Note: the PDK is modified. The flow below ran on IHP SG13G2 with a modified .lib file, in which the cells' delays, pin capacitances and power were randomly rescaled. The results are therefore not those of the original IHP SG13G2. The other PDK files (.lef, .gds, wire RC) are unchanged.

**src/rtl/local_net_iface.sv**
```systemverilog
// Local-port network interface: PE <-> router L port.
// Tx side injects {payload,dest} flits under credit flow control; Rx side buffers
// router flits for the PE and returns one credit per consumed flit.
module local_net_iface #(
  parameter int unsigned XCOORD     = 4'b1111,
  parameter int unsigned YCOORD     = 4'b1111,
  parameter logic [7:0]  LOCAL_ADDR = 8'h00,
  parameter int unsigned TX_CREDITS = 4,
  parameter int unsigned RX_DEPTH   = 4
) (
  input  logic        clk,
  input  logic        rst,
  input  logic [7:0]  pe_tx_data,
  input  logic [7:0]  pe_tx_dest,
  input  logic        pe_tx_valid,
  output logic        pe_tx_ready,
  output logic [15:0] L_data_o,
  output logic        L_enable_o,
  input  logic        L_credit_i,
  input  logic [15:0] L_data_i,
  input  logic        L_enable_i,
  output logic        L_credit_o,
  output logic [15:0] pe_rx_data,
  output logic        pe_rx_valid,
  input  logic        pe_rx_ready,
  output logic [7:0]  misroute_cnt,
  output logic        rx_overflow
);

  localparam int unsigned CW = $clog2(TX_CREDITS + 1);
  localparam int unsigned AW = $clog2(RX_DEPTH);
  localparam logic [CW-1:0] CRED_MAX = CW'(TX_CREDITS);
  localparam logic [CW-1:0] CRED_ONE = CW'(1);
  localparam logic [AW:0]   PTR_ONE  = (AW + 1)'(1);

  if (TX_CREDITS < 1 || TX_CREDITS > 15 || RX_DEPTH < 2 ||
      (RX_DEPTH & (RX_DEPTH - 1)) != 0 || XCOORD > 15 || YCOORD > 15) begin : g_bad_params
    $error("local_net_iface: illegal parameter set");
  end

  logic            r_rst_q;
  logic [CW-1:0]   r_credits;
  logic [15:0]     r_l_data;
  logic            r_l_enable;
  logic            r_l_credit;
  logic [AW:0]     r_wr_ptr;
  logic [AW:0]     r_rd_ptr;
  logic [15:0]     r_mem [RX_DEPTH];
  logic [7:0]      r_misroute;
  logic            r_overflow;

  logic            w_tx_ready;
  logic            w_tx_fire;
  logic            w_empty;
  logic            w_full;
  logic            w_pop;
  logic            w_wr_ok;

  // Handshake and FIFO status decode from registered state only.
  always_comb begin
    w_tx_ready = !r_rst_q && (r_credits != '0);
    w_tx_fire  = pe_tx_valid && w_tx_ready;
    w_empty    = (r_wr_ptr == r_rd_ptr);
    w_full     = (r_wr_ptr[AW] != r_rd_ptr[AW]) &&
                 (r_wr_ptr[AW-1:0] == r_rd_ptr[AW-1:0]);
    w_pop      = !w_empty && pe_rx_ready;
    // A pop in the same cycle frees the slot, so a write into a full FIFO is accepted.
    w_wr_ok    = L_enable_i && (!w_full || w_pop);
  end

  // Tx path: credit counter and one-cycle injection register.
  always_ff @(posedge clk) begin
    r_rst_q <= rst;
    if (rst) begin
      r_credits  <= CRED_MAX;
      r_l_data   <= '0;
      r_l_enable <= 1'b0;
    end else begin
      r_l_enable <= w_tx_fire;
      if (w_tx_fire) r_l_data <= {pe_tx_data, pe_tx_dest};
      if (L_credit_i && !w_tx_fire) begin
        if (r_credits != CRED_MAX) r_credits <= r_credits + CRED_ONE;
      end else if (w_tx_fire && !L_credit_i) begin
        r_credits <= r_credits - CRED_ONE;
      end
    end
  end

  // Rx path: pointers, credit return, misroute counter, sticky overflow.
  always_ff @(posedge clk) begin
    if (rst) begin
      r_wr_ptr   <= '0;
      r_rd_ptr   <= '0;
      r_l_credit <= 1'b0;
      r_misroute <= '0;
      r_overflow <= 1'b0;
    end else begin
      r_l_credit <= w_pop;
      if (w_pop) r_rd_ptr <= r_rd_ptr + PTR_ONE;
      if (w_wr_ok) begin
        r_wr_ptr <= r_wr_ptr + PTR_ONE;
        if (L_data_i[7:0] != LOCAL_ADDR && r_misroute != '1)
          r_misroute <= r_misroute + 8'd1;
      end
      if (L_enable_i && !w_wr_ok) r_overflow <= 1'b1;
    end
  end

  // Rx storage; contents are only observed through the non-empty head.
  always_ff @(posedge clk) begin
    if (!rst && w_wr_ok) r_mem[r_wr_ptr[AW-1:0]] <= L_data_i;
  end

  a_credit_overflow: assert property (@(posedge clk) disable iff (rst)
    !(L_credit_i && !w_tx_fire && r_credits == CRED_MAX));

  assign pe_tx_ready  = w_tx_ready;
  assign L_data_o     = r_l_data;
  assign L_enable_o   = r_l_enable;
  assign L_credit_o   = r_l_credit;
  assign pe_rx_valid  = !w_empty;
  assign pe_rx_data   = w_empty ? '0 : r_mem[r_rd_ptr[AW-1:0]];
  assign misroute_cnt = r_misroute;
  assign rx_overflow  = r_overflow;

endmodule
```
**config.mk**
```make
export PLATFORM = ihp-sg13g2
export DESIGN_NAME = local_net_iface
export DESIGN_NICKNAME = d
export VERILOG_FILES = /design/src/rtl/local_net_iface.sv
export SDC_FILE = /design/constraint.sdc
export NUM_CORES = 1
export LEC_CHECK = 0
export ABC_AREA = 1
export BUFFER_PORTS_ARGS = -buffer_cell sg13g2_buf_1
export CORE_ASPECT_RATIO = 0.75
export CORE_MARGIN = 18
export CORE_UTILIZATION = 45
export DETAILED_ROUTE_END_ITERATION = 8
export GPL_ROUTABILITY_DRIVEN = 0
export LIB_FILES = /design/modified/sg13g2_stdcell_typ_1p20V_25C.lib
export PLACE_DENSITY_LB_ADDON = 0.05
export RECOVER_POWER = 100
export SKIP_LAST_GASP = 1
export SYNTH_ARGS = -nofsm -noshare
export SYNTH_HDL_FRONTEND = slang
export SYNTH_SLANG_ARGS = --single-unit
```
**constraint.sdc**
```tcl
create_clock -name clk -period 1.1 [get_ports clk]
set_input_delay 0.11 -clock clk [delete_from_list [all_inputs] [get_ports clk]]
set_output_delay 0.11 -clock clk [all_outputs]
set_load 0.005 [all_outputs]
```
**ihp-sg13g2_excerpts/config.mk**
```make
# Excerpt of ihp-sg13g2/config.mk
# A value set with ?= is a default, which the design's own settings replace.
export DONT_USE_CELLS += \
sg13g2_lgcp_1 \
sg13g2_sighold \
sg13g2_slgcp_1 \
sg13g2_dfrbp_2
export MIN_ROUTING_LAYER    ?= Metal2
export MAX_ROUTING_LAYER    ?= Metal5
```
**ihp-sg13g2_excerpts/tech.lef**
```lef
# Excerpt of ihp-sg13g2/lef/sg13g2_tech.lef
LAYER Metal1
  TYPE ROUTING ;
  DIRECTION HORIZONTAL ;
  PITCH 0.42 ;
  WIDTH 0.16 ;
END Metal1
LAYER Metal2
  TYPE ROUTING ;
  DIRECTION VERTICAL ;
  PITCH 0.48 ;
  WIDTH 0.20 ;
END Metal2
LAYER Metal3
  TYPE ROUTING ;
  DIRECTION HORIZONTAL ;
  PITCH 0.42 ;
  WIDTH 0.20 ;
END Metal3
LAYER Metal4
  TYPE ROUTING ;
  DIRECTION VERTICAL ;
  PITCH 0.48 ;
  WIDTH 0.20 ;
END Metal4
LAYER Metal5
  TYPE ROUTING ;
  DIRECTION HORIZONTAL ;
  PITCH 0.42 ;
  WIDTH 0.20 ;
END Metal5
# Excerpt of ihp-sg13g2/lef/sg13g2_stdcell.lef
SITE CoreSite
  CLASS CORE ;
  SIZE 0.48 BY 3.78 ;
END CoreSite
```
**ihp-sg13g2_excerpts/setRC.tcl**
```tcl
# Excerpt of ihp-sg13g2/setRC.tcl
# Resistance in kohm and capacitance in pF, per um of wire. Final timing uses extracted values instead.
set_layer_rc -layer Metal2 -resistance 2.53519E-03 -capacitance 1.69121E-04
set_layer_rc -layer Metal3 -resistance 1.54329E-03 -capacitance 1.82832E-04
set_layer_rc -layer Metal4 -resistance 6.31424E-04 -capacitance 1.66454E-04
set_layer_rc -layer Metal5 -resistance 6.84051E-04 -capacitance 8.57431E-05
set_wire_rc -signal -resistance 2.07259E-03 -capacitance 1.73072E-04
set_wire_rc -clock -resistance 2.48603E-03 -capacitance 1.44812E-04
```
**ihp-sg13g2_excerpts/modified/cells.lib**
```liberty
/* modified .lib: these are not the original PDK's values */
/* Excerpt of the modified library that the flow read. Cells: for some kinds of gate, the type with
   the most total area after synthesis (run 1). It also covers part of the worst setup path after
   layout (run 1). Delay tables are given for some arcs of that path, cut to the rows and columns
   near its slews and loads. Where several tables fit an arc's edges, the slowest sets its delay;
   tables that set no delay on this path are left out. The other tables are samples, cut to their
   first index points. Everything else is left out. */
/* /design/modified/sg13g2_stdcell_typ_1p20V_25C.lib (modified) */
library (sg13g2_stdcell_typ_1p20V_25C) {
  delay_model : table_lookup;
  capacitive_load_unit (1,pf);
  leakage_power_unit : "1pW";
  time_unit : "1ns";
  voltage_unit : "1V";
  input_threshold_pct_fall : 50;
  input_threshold_pct_rise : 50;
  nom_voltage : 1.2;
  output_threshold_pct_fall : 50;
  output_threshold_pct_rise : 50;
  slew_lower_threshold_pct_fall : 20;
  slew_lower_threshold_pct_rise : 20;
  slew_upper_threshold_pct_fall : 80;
  slew_upper_threshold_pct_rise : 80;
  power_lut_template (POWER_7x7ds1) {
    variable_1 : input_transition_time;
    variable_2 : total_output_net_capacitance;
  }
  lu_table_template (TIMING_DELAY_7x7ds1) {
    variable_1 : input_net_transition;
    variable_2 : total_output_net_capacitance;
  }
  power_lut_template (passive_POWER_7x1ds1) {
    variable_1 : input_transition_time;
  }
  cell (sg13g2_a21oi_1) {
    area : 9.072;
    cell_leakage_power : 278.179;
    pin (Y) {
      direction : "output";
      function : "!((A1*A2)+B1)";
      max_capacitance : 0.3;
      timing () {
        related_pin : "A1";
        timing_sense : negative_unate;
        timing_type : combinational;
        cell_rise (TIMING_DELAY_7x7ds1) {
          index_1 ("0.0186, 0.0966, 0.174");
          index_2 ("0.001, 0.0234, 0.039");
          values ( \
            "0.0290843, 0.110796, 0.166616", \
            "0.0450416, 0.13092, 0.187004", \
            "0.0537767, 0.14784, 0.204637" \
          );
        }
      }
      internal_power () {
        related_pin : "B1";
        rise_power (POWER_7x7ds1) {
          index_1 ("0.0186, 0.0966");
          index_2 ("0.001, 0.0234");
          values ( \
            "0.00328512, 0.00394057", \
            "0.00319805, 0.00357601" \
          );
        }
      }
    }
    pin (A1) {
      direction : "input";
      capacitance : 0.00418935;
    }
    pin (A2) {
      direction : "input";
      capacitance : 0.00423879;
    }
    pin (B1) {
      direction : "input";
      capacitance : 0.00400082;
    }
  }
  cell (sg13g2_buf_1) {
    area : 7.2576;
    pin (X) {
      direction : "output";
      function : "A";
      max_capacitance : 0.3;
      timing () {
        related_pin : "A";
        timing_sense : positive_unate;
        timing_type : combinational;
        cell_fall (TIMING_DELAY_7x7ds1) {
          index_1 ("0.0186, 0.0966, 0.174");
          index_2 ("0.001, 0.0234");
          values ( \
            "0.0458475, 0.0938652", \
            "0.0743687, 0.123658", \
            "0.0917163, 0.142214" \
          );
        }
      }
    }
    pin (A) {
      direction : "input";
      capacitance : 0.0024671;
    }
  }
  cell (sg13g2_buf_8) {
    area : 23.5872;
    cell_leakage_power : 1738.65;
    pin (X) {
      direction : "output";
      function : "A";
      max_capacitance : 2.4;
    }
    pin (A) {
      direction : "input";
      capacitance : 0.0093367;
    }
  }
  cell (sg13g2_dfrbpq_1) {
    area : 48.9888;
    cell_leakage_power : 796.405;
    pin (Q) {
      direction : "output";
      function : "IQ";
      max_capacitance : 0.3;
    }
    pin (CLK) {
      direction : "input";
      capacitance : 0.00426531;
      internal_power () {
        rise_power (passive_POWER_7x1ds1) {
          index_1 ("0.0186, 0.0966");
          values ( \
            "0.0127038, 0.0122596" \
          );
        }
      }
    }
    pin (D) {
      direction : "input";
      capacitance : 0.00218621;
    }
    pin (RESET_B) {
      direction : "input";
      capacitance : 0.00783346;
    }
    ff (IQ,IQN) {
      clear : "RESET_B'";
      clocked_on : "CLK";
      next_state : "D";
    }
  }
  cell (sg13g2_dfrbpq_2) {
    area : 50.8032;
    pin (Q) {
      direction : "output";
      function : "IQ";
      max_capacitance : 0.6;
      timing () {
        related_pin : "CLK";
        timing_sense : non_unate;
        timing_type : rising_edge;
        cell_rise (TIMING_DELAY_7x7ds1) {
          index_1 ("0.0186, 0.0966");
          index_2 ("0.0468, 0.078");
          values ( \
            "0.236853, 0.279976", \
            "0.274017, 0.317108" \
          );
        }
      }
    }
    pin (CLK) {
      direction : "input";
      capacitance : 0.00427975;
    }
    pin (D) {
      direction : "input";
      capacitance : 0.00219185;
    }
    pin (RESET_B) {
      direction : "input";
      capacitance : 0.00790131;
    }
    ff (IQ,IQN) {
      clear : "RESET_B'";
      clocked_on : "CLK";
      next_state : "D";
    }
  }
  cell (sg13g2_inv_1) {
    area : 5.4432;
    cell_leakage_power : 175.779;
    pin (Y) {
      direction : "output";
      function : "!(A)";
      max_capacitance : 0.3;
      timing () {
        related_pin : "A";
        timing_sense : negative_unate;
        timing_type : combinational;
        cell_rise (TIMING_DELAY_7x7ds1) {
          index_1 ("0.0186, 0.0966, 0.174");
          index_2 ("0.001, 0.0234");
          values ( \
            "0.0117219, 0.0483912", \
            "0.022705, 0.072606", \
            "0.0281918, 0.0917871" \
          );
        }
      }
    }
    pin (A) {
      direction : "input";
      capacitance : 0.00352696;
    }
  }
  cell (sg13g2_mux2_1) {
    area : 18.144;
    cell_leakage_power : 544.409;
    pin (X) {
      direction : "output";
      function : "(!S*A0)+(S*A1)";
      max_capacitance : 0.3;
      timing () {
        related_pin : "S";
        timing_sense : negative_unate;
        timing_type : combinational;
        when : "(A0 * !A1)";
        cell_fall (TIMING_DELAY_7x7ds1) {
          index_1 ("0.0186, 0.0966");
          index_2 ("0.001, 0.0234, 0.039");
          values ( \
            "0.113658, 0.167841, 0.197465", \
            "0.141033, 0.195158, 0.224882" \
          );
        }
      }
    }
    pin (A0) {
      direction : "input";
      capacitance : 0.00328105;
    }
    pin (A1) {
      direction : "input";
      capacitance : 0.00340384;
    }
    pin (S) {
      direction : "input";
      capacitance : 0.00595937;
    }
  }
  cell (sg13g2_nand2_1) {
    area : 7.2576;
    cell_leakage_power : 212.863;
    pin (Y) {
      direction : "output";
      function : "!(A*B)";
      max_capacitance : 0.3;
      timing () {
        related_pin : "A";
        timing_sense : negative_unate;
        timing_type : combinational;
        cell_rise (TIMING_DELAY_7x7ds1) {
          index_1 ("0.0186, 0.0966");
          index_2 ("0.001, 0.0234, 0.039");
          values ( \
            "0.0168113, 0.0642766, 0.096271", \
            "0.0323421, 0.0958396, 0.128975" \
          );
        }
      }
    }
    pin (A) {
      direction : "input";
      capacitance : 0.0031168;
    }
    pin (B) {
      direction : "input";
      capacitance : 0.00321637;
    }
  }
  cell (sg13g2_nor2_1) {
    area : 7.2576;
    cell_leakage_power : 232.186;
    pin (Y) {
      direction : "output";
      function : "!(A+B)";
      max_capacitance : 0.3;
      timing () {
        related_pin : "B";
        timing_sense : negative_unate;
        timing_type : combinational;
        cell_fall (TIMING_DELAY_7x7ds1) {
          index_1 ("0.0186, 0.0966");
          index_2 ("0.001, 0.0234");
          values ( \
            "0.0144795, 0.0486688", \
            "0.0285097, 0.0790555" \
          );
        }
      }
      internal_power () {
        related_pin : "B";
        rise_power (POWER_7x7ds1) {
          index_1 ("0.0186, 0.0966");
          index_2 ("0.001, 0.0234, 0.039");
          values ( \
            "0.00242614, 0.00287993, 0.00288265", \
            "0.00233554, 0.00260482, 0.0026434" \
          );
        }
      }
    }
    pin (A) {
      direction : "input";
      capacitance : 0.00322312;
    }
    pin (B) {
      direction : "input";
      capacitance : 0.0030942;
    }
  }
  cell (sg13g2_o21ai_1) {
    area : 9.072;
    cell_leakage_power : 210.222;
    pin (Y) {
      direction : "output";
      function : "!((A1+A2)*B1)";
      max_capacitance : 0.3;
      timing () {
        related_pin : "A1";
        timing_sense : negative_unate;
        timing_type : combinational;
        cell_rise (TIMING_DELAY_7x7ds1) {
          index_1 ("0.0186, 0.0966");
          index_2 ("0.001, 0.0234, 0.039");
          values ( \
            "0.0441154, 0.147594, 0.218449", \
            "0.0629299, 0.168981, 0.240024" \
          );
        }
      }
    }
    pin (A1) {
      direction : "input";
      capacitance : 0.00465274;
    }
    pin (A2) {
      direction : "input";
      capacitance : 0.00461003;
    }
    pin (B1) {
      direction : "input";
      capacitance : 0.00442929;
    }
  }
  cell (sg13g2_tiehi) {
    area : 7.2576;
    cell_leakage_power : 112.648;
    pin (L_HI) {
      direction : "output";
      function : "1";
    }
  }
  cell (sg13g2_xnor2_1) {
    area : 14.5152;
    cell_leakage_power : 391.482;
    pin (Y) {
      direction : "output";
      function : "!(A^B)";
      max_capacitance : 0.3;
      timing () {
        related_pin : "A";
        timing_sense : non_unate;
        timing_type : combinational;
        cell_rise (TIMING_DELAY_7x7ds1) {
          index_1 ("0.0186, 0.0966");
          index_2 ("0.001, 0.0234, 0.039");
          values ( \
            "0.0489565, 0.167773, 0.248712", \
            "0.073744, 0.196725, 0.277991" \
          );
        }
      }
    }
    pin (A) {
      direction : "input";
      capacitance : 0.00758942;
    }
    pin (B) {
      direction : "input";
      capacitance : 0.00686922;
    }
  }
}
```
Results with the modified .lib:
Yosys cells after proc, flatten, opt, wreduce, memory -nomap -nowiden
Memory sizes are Yosys's and may differ from the RTL's. A register that Yosys moved wholly into a read port is not among the register bits.
Index checks and enable logic that the tools add are counted.
{"block": "op_classes", "eq_ne": 6, "mux": 8, "addsub": 5, "n_reduce_logical": 23}
{"operator": "two-way mux 16 bit", "count": 1}
{"operator": "logical AND 1 bit", "count": 10}
{"operator": "adder 3 x 1 -> 3 bit (second input constant)", "count": 3}
{"operator": "two-way mux 3 bit", "count": 3}
{"operator": "adder 8 x 1 -> 8 bit (second input constant)", "count": 1}
{"operator": "!= test 8 bit (second input constant)", "count": 1}
{"operator": "nonzero test 8 bit", "count": 1}
{"operator": "zero test 1 bit", "count": 7}
{"operator": "two-way mux 2 bit", "count": 2}
{"operator": "AND reduction 2 bit", "count": 2}
{"operator": "equality test 3 bit", "count": 1}
{"operator": "!= test 3 bit (second input constant)", "count": 1}
{"operator": "nonzero test 3 bit", "count": 1}
{"operator": "subtractor 3 x 1 -> 3 bit (second input constant)", "count": 1}
{"operator": "equality test 2 bit", "count": 1}
{"operator": "two-way mux 1 bit", "count": 2}
{"operator": "!= test 2 x 1 -> 1 bit (second input constant)", "count": 1}
{"operator": "nonzero test 2 bit", "count": 1}
{"operator": "logical OR 1 bit", "count": 1}
{"operator": "!= test 1 bit", "count": 1}
{"block": "totals", "reg_bits": 37, "inputBits": 38, "ramBits": 64, "n_memories": 1, "wordCells": 52, "out_inout_bits": 45}
{"memory": "r_mem", "depth": 4, "word_bits": 16, "read_ports": 1, "rd_ports_with_merged_regs": 1, "wr": 1, "line_no": "48", "source": "logic [15:0] r_mem [RX_DEPTH];"}

Longest topological paths before layout
Gate-level depths: netlist (run 1).
{"block": "logic_depth", "ltp_word": 8, "ltp_mapped": 13, "ltp_nobuf": 11}

Worst setup path before layout (run 1)
OpenSTA, ideal clock, no wires.
{"block": "synth_timing", "kind": "reg2reg", "start": "register r_rd_ptr[1]", "end": "memory r_mem[0][10]", "required_time_ns": 0.984, "period_less_slack_ns": 0.885, "path_buffers": 3, "arrival_time_ns": 0.769, "path_slack_ns": 0.215, "path_stages_with_launch": 14, "path_cell_list": "dfrbpq_1 -> buf_8 -> nor2_2 -> inv_1 -> nand2_1 -> nand2_1 -> nor2_2 -> nor2_2 -> nand3b_1 -> buf_4 -> nor2_2 -> buf_8 -> nor2_1 -> nor2_1"}
{"block": "synth_between", "elab_chain_len": 8, "elab_cells_between_ends": 11}
{"item": "start, declared", "line_no": "47", "source": "logic [AW:0] r_rd_ptr;"}
{"item": "start signal, assigned", "line_no": "99", "source": "if (w_pop) r_rd_ptr <= r_rd_ptr + PTR_ONE;"}
{"item": "equality test 3 bit / equality test 2 bit (equally long branches)", "line_no": "63, 65"}
{"item": "zero test 1 bit / logical AND 1 bit (equally long branches)", "line_no": "66, 64"}
{"item": "logical AND 1 bit / zero test 1 bit (equally long branches)", "line_no": "66, 68"}
{"item": "logical OR 1 bit (*)", "line_no": "68", "source": "w_wr_ok = L_enable_i && (!w_full || w_pop);"}
{"item": "logical AND 1 bit (*)", "line_no": "68"}
{"item": "logical AND 1 bit (*)", "line_no": "111", "source": "if (!rst && w_wr_ok) r_mem[r_wr_ptr[AW-1:0]] <= L_data_i;"}
{"item": "two-way mux 1 bit (*)", "line_no": "111"}
{"item": "two-way mux 1 bit (not written as such) (*)", "line_no": "111"}
{"item": "end, declared", "line_no": "48"}
Every way passes the cells marked *; elsewhere a longest branch is shown, timed or not.

Use of the excerpt's cells after synthesis (run 1)
{"lib_cell": "dfrbpq_1", "count": 103, "area_um2": 5045.8}
{"lib_cell": "nor2_1", "count": 171, "area_um2": 1241.0}
{"lib_cell": "a21oi_1", "count": 71, "area_um2": 644.1}
{"lib_cell": "inv_1", "count": 59, "area_um2": 321.1}
{"lib_cell": "mux2_1", "count": 16, "area_um2": 290.3}
{"lib_cell": "o21ai_1", "count": 19, "area_um2": 172.4}
{"lib_cell": "buf_8", "count": 7, "area_um2": 165.1}
{"lib_cell": "nand2_1", "count": 21, "area_um2": 152.4}
{"lib_cell": "buf_1", "count": 20, "area_um2": 145.2}
{"lib_cell": "xnor2_1", "count": 5, "area_um2": 72.6}
{"lib_cell": "tiehi", "count": 1, "area_um2": 7.3}
{"lib_cell": "types not in the excerpt (13)", "count": 114, "area_um2": 1112.2}
{"lib_cell": "all cells", "count": 607, "area_um2": 9369.6}

Slew, load and delay along the final worst setup path (run 1)
Loads are pin plus wire capacitance. Wire resistance can move a delay away from a plain table lookup.
{"block": "layout_launch", "kind": "reg2out", "launch_clock_arrival_ns": 0.2660}
{"lib_cell": "dfrbpq_2", "pins": "CLK to Q", "edge_in_out": "rise to rise", "wire_delay_in_ns": 0.0000, "in_slew_ns": 0.0274, "fanout": 7, "output_load_pF": 0.0660, "cell_delay_ns": 0.2665, "t_out_ns": 0.5325}
{"lib_cell": "buf_4", "pins": "A to X", "edge_in_out": "rise to rise", "wire_delay_in_ns": 0.0015, "in_slew_ns": 0.1390, "fanout": 8, "output_load_pF": 0.0469, "cell_delay_ns": 0.1455, "t_out_ns": 0.6794}
{"lib_cell": "mux2_1", "pins": "S to X", "edge_in_out": "rise to fall", "wire_delay_in_ns": 0.0004, "in_slew_ns": 0.0562, "fanout": 1, "output_load_pF": 0.0067, "cell_delay_ns": 0.1406, "t_out_ns": 0.8204}
{"lib_cell": "a21oi_1", "pins": "A1 to Y", "edge_in_out": "fall to rise", "wire_delay_in_ns": 0.0001, "in_slew_ns": 0.0364, "fanout": 1, "output_load_pF": 0.0064, "cell_delay_ns": 0.0526, "t_out_ns": 0.8730}
{"lib_cell": "nor2_1", "pins": "B to Y", "edge_in_out": "rise to fall", "wire_delay_in_ns": 0.0001, "in_slew_ns": 0.0517, "fanout": 1, "output_load_pF": 0.0049, "cell_delay_ns": 0.0275, "t_out_ns": 0.9006}
{"lib_cell": "buf_1", "pins": "A to X", "edge_in_out": "fall to fall", "wire_delay_in_ns": 0.0001, "in_slew_ns": 0.0190, "fanout": 1, "output_load_pF": 0.0081, "cell_delay_ns": 0.0611, "t_out_ns": 0.9618}
{"block": "layout_capture", "arrival_time_ns": 0.9619, "required_time_ns": 0.9900, "path_slack_ns": 0.0281}

Results with the modified .lib:
==> out/summary.txt, run 1 <==
clock slew at reported path FFs: 0.03 ns
PwrDens: 1015 nW/um2
status: finished, violations left
hold path start: L_enable_i
Die X: 202.6 um
ANT cells: 0
register area: 5051 um2
cells along the critical path: buf_4, mux2_1, a21oi_1, nor2_1, buf_1
R2R depth: 11
commonest non-fill, non-tap cell in the layout: nor2_1
vias in the first global route: 4,640
Longest Clk Path Bufs: 2
total power: 12.23 mW
CTS sink cnt: 103
Max Fanout on Critical Path: 8
Die Ht: 161.0 um
max-slew violations: 0
WL per Instance: 20.95 um
area delta synth->final: 28.58%
worst hold margin: 0.01077 ns
worst slew pin tran: 0.2297 ns
H-tree level count: 4
GRT Util Overall: 7.741%
Cell Rows: 32
Lkg Pwr: 1131 nW
Tcrit/Tclk final: 97.44%
Slew HR: 90.84%
reg-to-reg endpoint: r_mem[3][6]$_DFFE_PP_
DR pass1 iterations: 4
Vias: 4,389
Remaining Overflow, GRT: 0
Max Fclk: 932.9 MHz
Fillers: 1,114
Tapcells: 0
post-route ant nets: 0
nets@finish: 894
cell area after synthesis: 9370 um2
Area after DPL: 10,830 um2
Die ar.: 32,610 um2
cell with the largest stage delay on the worst path: dfrbpq_2
leading cell types in the layout, fill and taps excluded: 172 x nor2_1, 122 x buf_1, 103 x tiehi, 100 x dfrbpq_1, 71 x a21oi_1
CP required: 0.99 ns
Worst R2R Start: r_rd_ptr[0]$_SDFFE_PP0P_
CTS root buf: buf_8
Multi-input gate area: 3594 um2
first-pass GRT wire length: 29,220 um
share of cells above drive strength 1: 8.691%
Synth Register Bits: 103
Hold Path Cell Cnt: 3
failing checks: max-fanout violations
Syn Inst Count: 607
CP startpoint kind: flop
final setup fails: 0
Hold EP: rx_overflow$_SDFFE_PP0P_
TritonCTS clock tree: built
DR iter-0 viols: 170
initial core utilization: 46.64%
Top-Level Pins: 83
Final Skew: 0.003989 ns
CP Capture Type: output pin
RSZ-0062 raised after global routing: yes
number of port buffers: 82
sequential fraction of the synthesis area: 53.85%
DRC viols: 0
syn avg cell area: 15.44 um2
final wirelength: 18,080 um
initial antenna violation count: 0
Num CTS Buffers: 17
final instance area: 12,050 um2
worst hold path type: in2reg
Final Hold Viols: 0
Max IR drop VDD: 17.29 mV
R2R setup slack: 0.06 ns
max-fanout violation count: 1
vias per cell: 5.086
minimum clock period after layout: 1.072 ns
Critical Path AT: 0.96 ns
insertion delay to the later sink of the worst-skew pair: 0.27 ns
max_cap viols: 0
Core Area: 20,090 um2
Synth warnings: 1
Critical Path Max Stage Delay: 0.27 ns
post-synth cell types: 24
largest net degree at the start of global routing: 17
Crit Path Class: reg2out
dpl hpwl: 14,130 um
## critical path: cells and delay by family, from the launching register on
kind / cells / cell delay (ns)
compound gates: 1 / 0.05
buf+inv: 2 / 0.21
flops: 1 / 0.27
mux: 1 / 0.14
simple gates: 1 / 0.03
## area by class of cell
type | instances | share of cell area [%]
clock buffer | 26 | 7.304
multi-input combinational | 409 | 29.83
sequential | 103 | 41.93
inverter | 59 | 2.681
timing repair buffer | 163 | 12.05
tie | 103 | 6.205
## flip-flops by register name (all words and copies together) (netlist names), 3 cells and up, named ones only
register / count
misroute_cnt: 8
L_data_o: 16
r_wr_ptr: 3
r_mem: 64
r_rd_ptr: 3
r_credits: 3
## cell usage after synthesis, drive strengths merged
cell type	n	area share [%]
a21oi	71	6.9
buf	35	4.2
dfrbpq	103	54
inv	59	3.4
mux2	16	3.1
nand2	23	1.9
nand2b	1	0.097
nand3	4	0.39
nand3b	1	0.14
nand4	1	0.12
nor2	192	16
nor2b	10	0.97
nor3	63	6.1
nor4	2	0.35
o21ai	19	1.8
tiehi	1	0.077
xnor2	5	0.77
xor2	1	0.15
## metrics by stage
stage               setup TNS [ns]  setup WS [ns]  utilization (%)  cells
finish                           0        0.02811            59.97    863
global route               -0.4578       -0.02880            59.97    863
CTS                       -0.03511      -0.008745            59.82    858
detailed placement               0         0.1069            53.93    815
global placement                 0         0.1336            53.93    815
floorplan                        0         0.2153                -    709
## worst max path at each step
stage	end	from	cells after the start	slack [ns]
after CTS	pe_rx_data[12]	flop	5	-0.009
after global placement	r_mem[0][12]$_DFFE_PP_	r_wr_ptr[1]$_SDFFE_PP0P_	12	0.13
final	pe_rx_data[12]	flop	5	0.03
after detailed placement	r_mem[0][5]$_DFFE_PP_	r_wr_ptr[1]$_SDFFE_PP0P_	12	0.11
after global routing	pe_rx_data[9]	flop	7	-0.03
after floorplan	r_mem[0][10]$_DFFE_PP_	r_rd_ptr[1]$_SDFFE_PP0P_	13	0.22
## per-layer routing
| layer | vias up | wire, um | global-route usage, % |
|---|---|---|---|
| Metal4 | 2 | 154 | 0 |
| Metal3 | 43 | 7993 | 12.12 |
| Metal1 | 2436 | - | - |
| Metal2 | 1908 | 9921 | 19.78 |
| Metal5 | - | 12 | 0 |
## power breakdown
group | switching, mW | internal (mW)
Combinational | 0.831 | 0.666
Clock | 1.40 | 2.15
Sequential | 0.298 | 6.88
Total | 2.53 | 9.70
## timing repair
action,CTS,global route
pin swaps,0,1
gates cloned,0,0
endpoints found under the setup margin,16,17
setup buffers,0,3
hold buffers,17,2
gates resized for setup,9,6
hold endpoints to repair,17,2
## cell families (layout without fill, tap and decap cells)
| family | count (synthesis) | count (layout) | share of synthesized area [%] |
|---|---|---|---|
| multiplexers | 16 | 16 | 3.098 |
| XOR/XNOR | 6 | 6 | 0.9295 |
| AO/OA/AOI/OAI | 90 | 90 | 8.714 |
| flip-flops | 103 | 103 | 53.85 |
| buffers and inverters | 94 | 248 | 7.630 |
| other | 1 | 103 | 0.07746 |
| AND/OR/NAND/NOR | 297 | 297 | 25.70 |
Note: power is estimated with default switching activity, not from simulation.
==> inputs of run 2 (changes only) <==
--- a/config.mk
+++ b/config.mk
@@ -10,11 +10,13 @@
 export CORE_ASPECT_RATIO = 0.75
 export CORE_MARGIN = 18
 export CORE_UTILIZATION = 45
+export CTS_CLUSTER_DIAMETER = 60
 export DETAILED_ROUTE_END_ITERATION = 8
 export GPL_ROUTABILITY_DRIVEN = 0
 export LIB_FILES = /design/modified/sg13g2_stdcell_typ_1p20V_25C.lib
 export PLACE_DENSITY_LB_ADDON = 0.05
 export RECOVER_POWER = 100
+export SETUP_SLACK_MARGIN = 0.2
 export SKIP_LAST_GASP = 1
 export SYNTH_ARGS = -nofsm -noshare
 export SYNTH_HDL_FRONTEND = slang
Results with the modified .lib:
==> run 2 against run 1 <==
The flow still finishes with violations (max-fanout violations). Cell area up 11%. Die area stayed put. Largest cell class unchanged. Critical endpoint is now r_mem[3][0]$_DFFE_PP_. Sequential share of layout area down 4.1 points.
==> out/summary.txt, run 2 (synthesized netlist as in run 1, its figures left out) <==
Die ar.: 32,610 um2 (unchanged)
CTS sink cnt: 103 (unchanged)
status: finished, violations left (unchanged)
DR iter-0 viols: 271 (was 170)
switching share of power: 21.42% (was 20.67%)
initial antenna violation count: 0 (unchanged)
insertion delay to the later sink of the worst-skew pair: 0.27 ns (about the same)
leading cell types in the layout, fill and taps excluded: 120 x nor2_1, 119 x buf_1, 103 x tiehi, 98 x dfrbpq_1, 72 x nor2_2 (was 172 x nor2_1, 122 x buf_1, 103 x tiehi, 100 x dfrbpq_1, 71 x a21oi_1)
Longest Clk Path Bufs: 2 (unchanged)
Die Ht: 161.0 um (unchanged)
vias in the first global route: 4,708 (was 4,640)
GRT Util Overall: 7.923% (was 7.741%)
max_cap viols: 0 (unchanged)
Cell Rows: 32 (unchanged)
post-route setup TNS: 0 ns (unchanged)
ANT cells: 0 (unchanged)
Worst R2R Start: r_wr_ptr[0]$_SDFFE_PP0P_ (was r_rd_ptr[0]$_SDFFE_PP0P_)
largest net degree at the start of global routing: 17 (unchanged)
post-route ant nets: 0 (unchanged)
Slew HR: 92.68% (was 90.84%)
number of flip-flops under the largest register name: 64 (unchanged)
CP startpoint kind: flop (unchanged)
commonest non-fill, non-tap cell in the layout: nor2_1 (unchanged)
area delta synth->final: 42.78% (was 28.58%)
part of the power in registers: 56.9% (was 58.7%)
R2R depth: 12 (was 11)
H-tree level count: 4 (unchanged)
CTS root buf: buf_8 (unchanged)
Tcrit/Tclk final: 92.58% (was 97.44%)
clock slew at reported path FFs: 0.03 ns (about the same)
share of cells above drive strength 1: 22.97% (was 8.691%)
TritonCTS clock tree: built (unchanged)
Critical Path AT: 1.17 ns (was 0.96 ns)
Max Fanout on Critical Path: 7 (was 8)
Vias: 4,527 (was 4,389)
Die X: 202.6 um (unchanged)
worst hold path type: in2reg (unchanged)
final instance area: 13,380 um2 (was 12,050 um2)
total power: 12.69 mW (was 12.23 mW)
Gate power share: 15.1% (was 12.2%)
failing checks: max-fanout violations (unchanged)
Top-Level Pins: 83 (unchanged)
Hold Path Cell Cnt: 3 (unchanged)
vias per cell: 5.098 (was 5.086)
Remaining Overflow, GRT: 0 (unchanged)
Lkg Pwr: 1058 nW (was 1131 nW)
PwrDens: 948.2 nW/um2 (was 1015 nW/um2)
final setup fails: 0 (unchanged)
Multi-input gate area: 4052 um2 (was 3594 um2)
nets@finish: 919 (was 894)
P_sw: 2.718 mW (was 2.527 mW)
Tapcells: 0 (unchanged)
RSZ-0062 raised after global routing: yes (unchanged)
Final Util: 66.59% (was 59.97%)
CP required: 1.25 ns (was 0.99 ns)
max-slew violations: 0 (unchanged)
crit path launch: r_wr_ptr[0]$_SDFFE_PP0P_
clock network fraction of total power: 28.0% (was 29.0%)
internal power: 9.967 mW (was 9.698 mW)
minimum clock period after layout: 1.018 ns (was 1.072 ns)
register area: 5055 um2 (was 5051 um2)
Area after DPL: 10,830 um2 (unchanged)
Fillers: 1,024 (was 1,114)
Max IR drop VDD: 9.561 mV (was 17.29 mV)
worst slew pin tran: 0.1837 ns (was 0.2297 ns)
Crit Path Class: reg2reg (was reg2out)
initial core utilization: 46.64% (unchanged)
Num CTS Buffers: 17 (unchanged)
DRC viols: 0 (unchanged)
DR pass1 iterations: 4 (unchanged)
Max Fclk: 982.0 MHz (was 932.9 MHz)
hold path start: L_enable_i (unchanged)
first-pass GRT wire length: 29,870 um (was 29,220 um)
WL per Instance: 22.19 um (was 20.95 um)
Final Hold Viols: 0 (unchanged)
Core Area: 20,090 um2 (unchanged)
number of port buffers: 82 (unchanged)
final wirelength: 19,710 um (was 18,080 um)
CP Capture Type: flop (was output pin)
dpl hpwl: 14,130 um (unchanged)
max-fanout violation count: 1 (unchanged)
Final Skew: 0.003808 ns (was 0.003989 ns)
[run 2: cell types whose count changed in the layout (fill, tap and decap cells not counted), moves of 10 or more]
cell / before / now
nor2_2: 20 / 72
a21oi_1: 71 / 57
nor2_1: 172 / 120
buf_16: 16 / 26
nor3_2: 1 / 23
nor3_1: 62 / 40
a21oi_2: 0 / 14
buf_8: 3 / 20
[run 2: power groups by stage]
stage	logic (mW)	registers [mW]	clock network, mW
6_report	1.91	7.22	3.55
5_1_grt	2.11	7.28	3.74
4_1_cts	1.71	7.20	3.60
2_1_floorplan	1.06	7.11	0
3_3_place_gp	1.40	7.21	0
3_5_place_dp	1.43	7.23	0
[run 2: path summary, 6_finish.rpt]
path | endpoint | slack, ns
worst max-delay path | r_mem[3][0]$_DFFE_PP_ | 0.08
worst min-delay path | rx_overflow$_SDFFE_PP0P_ | 0.01
worst max register to register | r_mem[3][0]$_DFFE_PP_ | 0.08
worst min register to register | rx_overflow$_SDFFE_PP0P_ | 0.26
[run 2: layout make-up]
class | instances | area share, %
inverters | 59 | 2.509
tie cells | 103 | 5.588
flip-flops and latches | 103 | 37.79
clock buffers | 26 | 6.578
multi-input cells | 409 | 30.29
repair buffers | 188 | 17.25
[run 2: per-stage QoR]
step | worst slack, ns | instances | hold slack (ns)
floorplan | 0.2153 | 709 | 0.1419
global placement | 0.1336 | 815 | 0.2350
detailed placement | 0.1069 | 815 | 0.2371
CTS | 0.08409 | 873 | 0.002395
global route | 0.02207 | 888 | 0.004358
finish | 0.08162 | 888 | 0.01082
[run 2: timing repair]
action                                 CTS  global route
resized for setup                      116           128
hold buffers                            17             1
endpoints found under the hold margin   17             1
setup endpoints to repair              101            97
setup buffers                           15            14
pin swaps                               19            30
[run 2: metal layers]
| metal | part of all wire [%] | global-route usage [%] | wire, um |
|---|---|---|---|
| Metal5 | 0 | 0 | 0 |
| Metal4 | 1.7 | 0 | 340 |
| Metal3 | 41 | 12.24 | 8138 |
| Metal2 | 57 | 20.47 | 11230 |
[run 2: critical path, stage by stage, from the launching register on]
cell	delay (ns)
dfrbpq_2	0.20
nand2_2	0.03
buf_1	0.06
nand2_2	0.03
nand2_1	0.02
nor2_1	0.03
buf_1	0.06
buf_1	0.08
nor4_2	0.10
buf_8	0.12
buf_2	0.10
nor2_2	0.03
a21oi_2	0.04
==> inputs of run 3 (changes only) <==
--- a/config.mk
+++ b/config.mk
@@ -7,14 +7,14 @@
 export LEC_CHECK = 0
 export ABC_AREA = 1
 export BUFFER_PORTS_ARGS = -buffer_cell sg13g2_buf_1
-export CORE_ASPECT_RATIO = 0.75
+export CORE_ASPECT_RATIO = 2
 export CORE_MARGIN = 18
 export CORE_UTILIZATION = 45
 export CTS_CLUSTER_DIAMETER = 60
 export DETAILED_ROUTE_END_ITERATION = 8
 export GPL_ROUTABILITY_DRIVEN = 0
 export LIB_FILES = /design/modified/sg13g2_stdcell_typ_1p20V_25C.lib
-export PLACE_DENSITY_LB_ADDON = 0.05
+export PLACE_DENSITY_LB_ADDON = 0.15
 export RECOVER_POWER = 100
 export SETUP_SLACK_MARGIN = 0.2
 export SKIP_LAST_GASP = 1
Results with the modified .lib:
==> run 3 against run 2 <==
The flow still finishes with violations (max-fanout violations). Global-route usage rose by 0.070 points. Core utilization fell by 5.5 points. Die area rose by 1.6%. Cell area fell by 6.9%. Cell count fell by 0.79%. Clock power barely moved. Sequential power fell by 0.7%. Worst setup slack got worse by 0.022 ns. Critical endpoint is now r_mem[3][5]$_DFFE_PP_. Largest cell class unchanged.
==> out/summary.txt, run 3 (synthesized netlist as in run 1, its figures left out) <==
status: finished, violations left (unchanged)
failing checks: max-fanout violations (unchanged)
commonest non-fill, non-tap cell in the layout: nor2_1 (unchanged)
Cells after DPL: 818 (was 815)
minimum clock period after layout: 1.040 ns (was 1.018 ns)
Tcrit/Tclk final: 94.59% (was 92.58%)
final setup fails: 0 (unchanged)
Vias: 4,606 (was 4,527)
nets@finish: 912 (was 919)
PwrDens: 988.4 nW/um2 (was 948.2 nW/um2)
internal power: 9.795 mW (was 9.967 mW)
number of port buffers: 82 (unchanged)
Max IR drop VDD: 12.50 mV (was 9.561 mV)
Critical Path AT: 1.19 ns (was 1.17 ns)
part of the power in registers: 58.3% (was 56.9%)
H-tree level count: 4 (unchanged)
Die ar.: 33,140 um2 (was 32,610 um2)
switching share of power: 20.39% (was 21.42%)
number of flip-flops under the largest register name: 64 (unchanged)
initial antenna violation count: 0 (unchanged)
clock slew at reported path FFs: 0.03 ns (about the same)
leading cell types in the layout, fill and taps excluded: 170 x nor2_1, 128 x buf_1, 103 x tiehi, 95 x dfrbpq_1, 70 x a21oi_1 (was 120 x nor2_1, 119 x buf_1, 103 x tiehi, 98 x dfrbpq_1, 72 x nor2_2)
Final Skew: 0.006167 ns (was 0.003808 ns)
DR pass1 iterations: 4 (unchanged)
Top-Level Pins: 83 (unchanged)
worst slew pin tran: 0.2975 ns (was 0.1837 ns)
Num CTS Buffers: 17 (unchanged)
Max Fclk: 961.1 MHz (was 982.0 MHz)
Crit Path Class: reg2reg (unchanged)
Max Fanout on Critical Path: 7 (unchanged)
first-pass GRT wire length: 29,760 um (was 29,870 um)
DR iter-0 viols: 250 (was 271)
Final Hold Viols: 0 (unchanged)
Final Util: 61.07% (was 66.59%)
worst hold path type: in2reg (unchanged)
Core Area: 20,390 um2 (was 20,090 um2)
WL per Instance: 21.09 um (was 22.19 um)
share of cells above drive strength 1: 10.78% (was 22.97%)
Final Non-Filler Cells: 881 (was 888)
Tapcells: 0 (unchanged)
vias in the first global route: 4,594 (was 4,708)
P_sw: 2.509 mW (was 2.718 mW)
insertion delay to the later sink of the worst-skew pair: 0.27 ns (about the same)
RSZ-0062 raised after global routing: yes (unchanged)
max_cap viols: 0 (unchanged)
Lkg Pwr: 1144 nW (was 1058 nW)
clock network fraction of total power: 28.6% (was 28.0%)
CTS root buf: buf_8 (unchanged)
area delta synth->final: 32.88% (was 42.78%)
largest net degree at the start of global routing: 17 (unchanged)
worst hold margin: 0.01669 ns (was 0.01082 ns)
CTS sink cnt: 103 (unchanged)
max-slew violations: 0 (unchanged)
TritonCTS clock tree: built (unchanged)
Gate power share: 13.1% (was 15.1%)
final wirelength: 18,580 um (was 19,710 um)
post-route setup TNS: 0 ns (unchanged)
initial core utilization: 45.96% (was 46.64%)
Die X: 138.0 um (was 202.6 um)
Longest Clk Path Bufs: 2 (unchanged)
max-fanout violation count: 1 (unchanged)
CP Capture Type: flop (unchanged)
Die Ht: 240.1 um (was 161.0 um)
dpl hpwl: 14,340 um (was 14,130 um)
Slew HR: 88.14% (was 92.68%)
post-route ant nets: 0 (unchanged)
vias per cell: 5.228 (was 5.098)
Cell Rows: 53 (was 32)
Remaining Overflow, GRT: 0 (unchanged)
ANT cells: 0 (unchanged)
GRT Util Overall: 7.993% (was 7.923%)
CP startpoint kind: flop (unchanged)
DRC viols: 0 (unchanged)
CP required: 1.25 ns (about the same)
[run 3: critical path, cell delays in order, from the launching register on]
cell and delay, ns:
dfrbpq_1 0.22, nand2_1 0.07, nand3_1 0.04, nor2_1 0.03, buf_1 0.09, nor4_1 0.15
buf_8 0.12, buf_1 0.12, nor2_1 0.04, a21oi_1 0.05
[run 3: worst paths after layout]
check        slack (ns)                     start                       end  cells past startpoint
min reg2reg        0.26  rx_overflow$_SDFFE_PP0P_  rx_overflow$_SDFFE_PP0P_                      2
min                0.02              L_data_i[15]    r_mem[3][15]$_DFFE_PP_                      3
max reg2reg        0.06  r_rd_ptr[2]$_SDFFE_PP0P_     r_mem[3][5]$_DFFE_PP_                      9
max                0.06  r_rd_ptr[2]$_SDFFE_PP0P_     r_mem[3][5]$_DFFE_PP_                      9
[run 3: repair_timing]
| action | in CTS | in global routing |
|---|---|---|
| resized for setup | 40 | 21 |
| setup buffers | 8 | 7 |
| pin swaps | 1 | 3 |
| hold buffers | 22 | 0 |
| endpoints found under the hold margin | 24 | 0 |
| setup endpoints to repair | 107 | 94 |
[run 3: layout make-up]
type	count	area, um2
fill	1112	7936
sequential	103	5060
multi-input combinational	409	3622
timing repair buffer	181	1816
clock buffer	26	880.0
tie	103	747.5
inverter	59	324.8
[run 3: power groups by stage]
| stage | clock (mW) | combinational, mW | sequential, mW |
|---|---|---|---|
| floorplan | 0 | 1.06 | 7.11 |
| global placement | 0 | 1.43 | 7.20 |
| detailed placement | 0 | 1.47 | 7.21 |
| CTS | 3.59 | 1.59 | 7.18 |
| global route | 3.73 | 1.82 | 7.23 |
| finish | 3.52 | 1.62 | 7.17 |
[run 3: stage by stage]
step	setup WS [ns]	power, mW	area [um2]
4_1_cts	0.03650	12.36	12420
3_5_place_dp	0.08326	8.678	10960
3_3_place_gp	0.1119	8.626	10960
5_1_grt	-0.004296	12.78	12450
6_report	0.05952	12.31	12450
2_1_floorplan	0.2153	8.172	10110
[run 3: per-layer routing]
metal | GRT usage (%) | vias up | routed length, um | share of wire [%]
Metal5 | 0 | - | 0 | 0
Metal4 | 0.1540 | 0 | 695 | 3.7
Metal3 | 10.90 | 106 | 7383 | 40
Metal2 | 22.41 | 2018 | 10500 | 57
Metal1 | - | 2482 | - | -
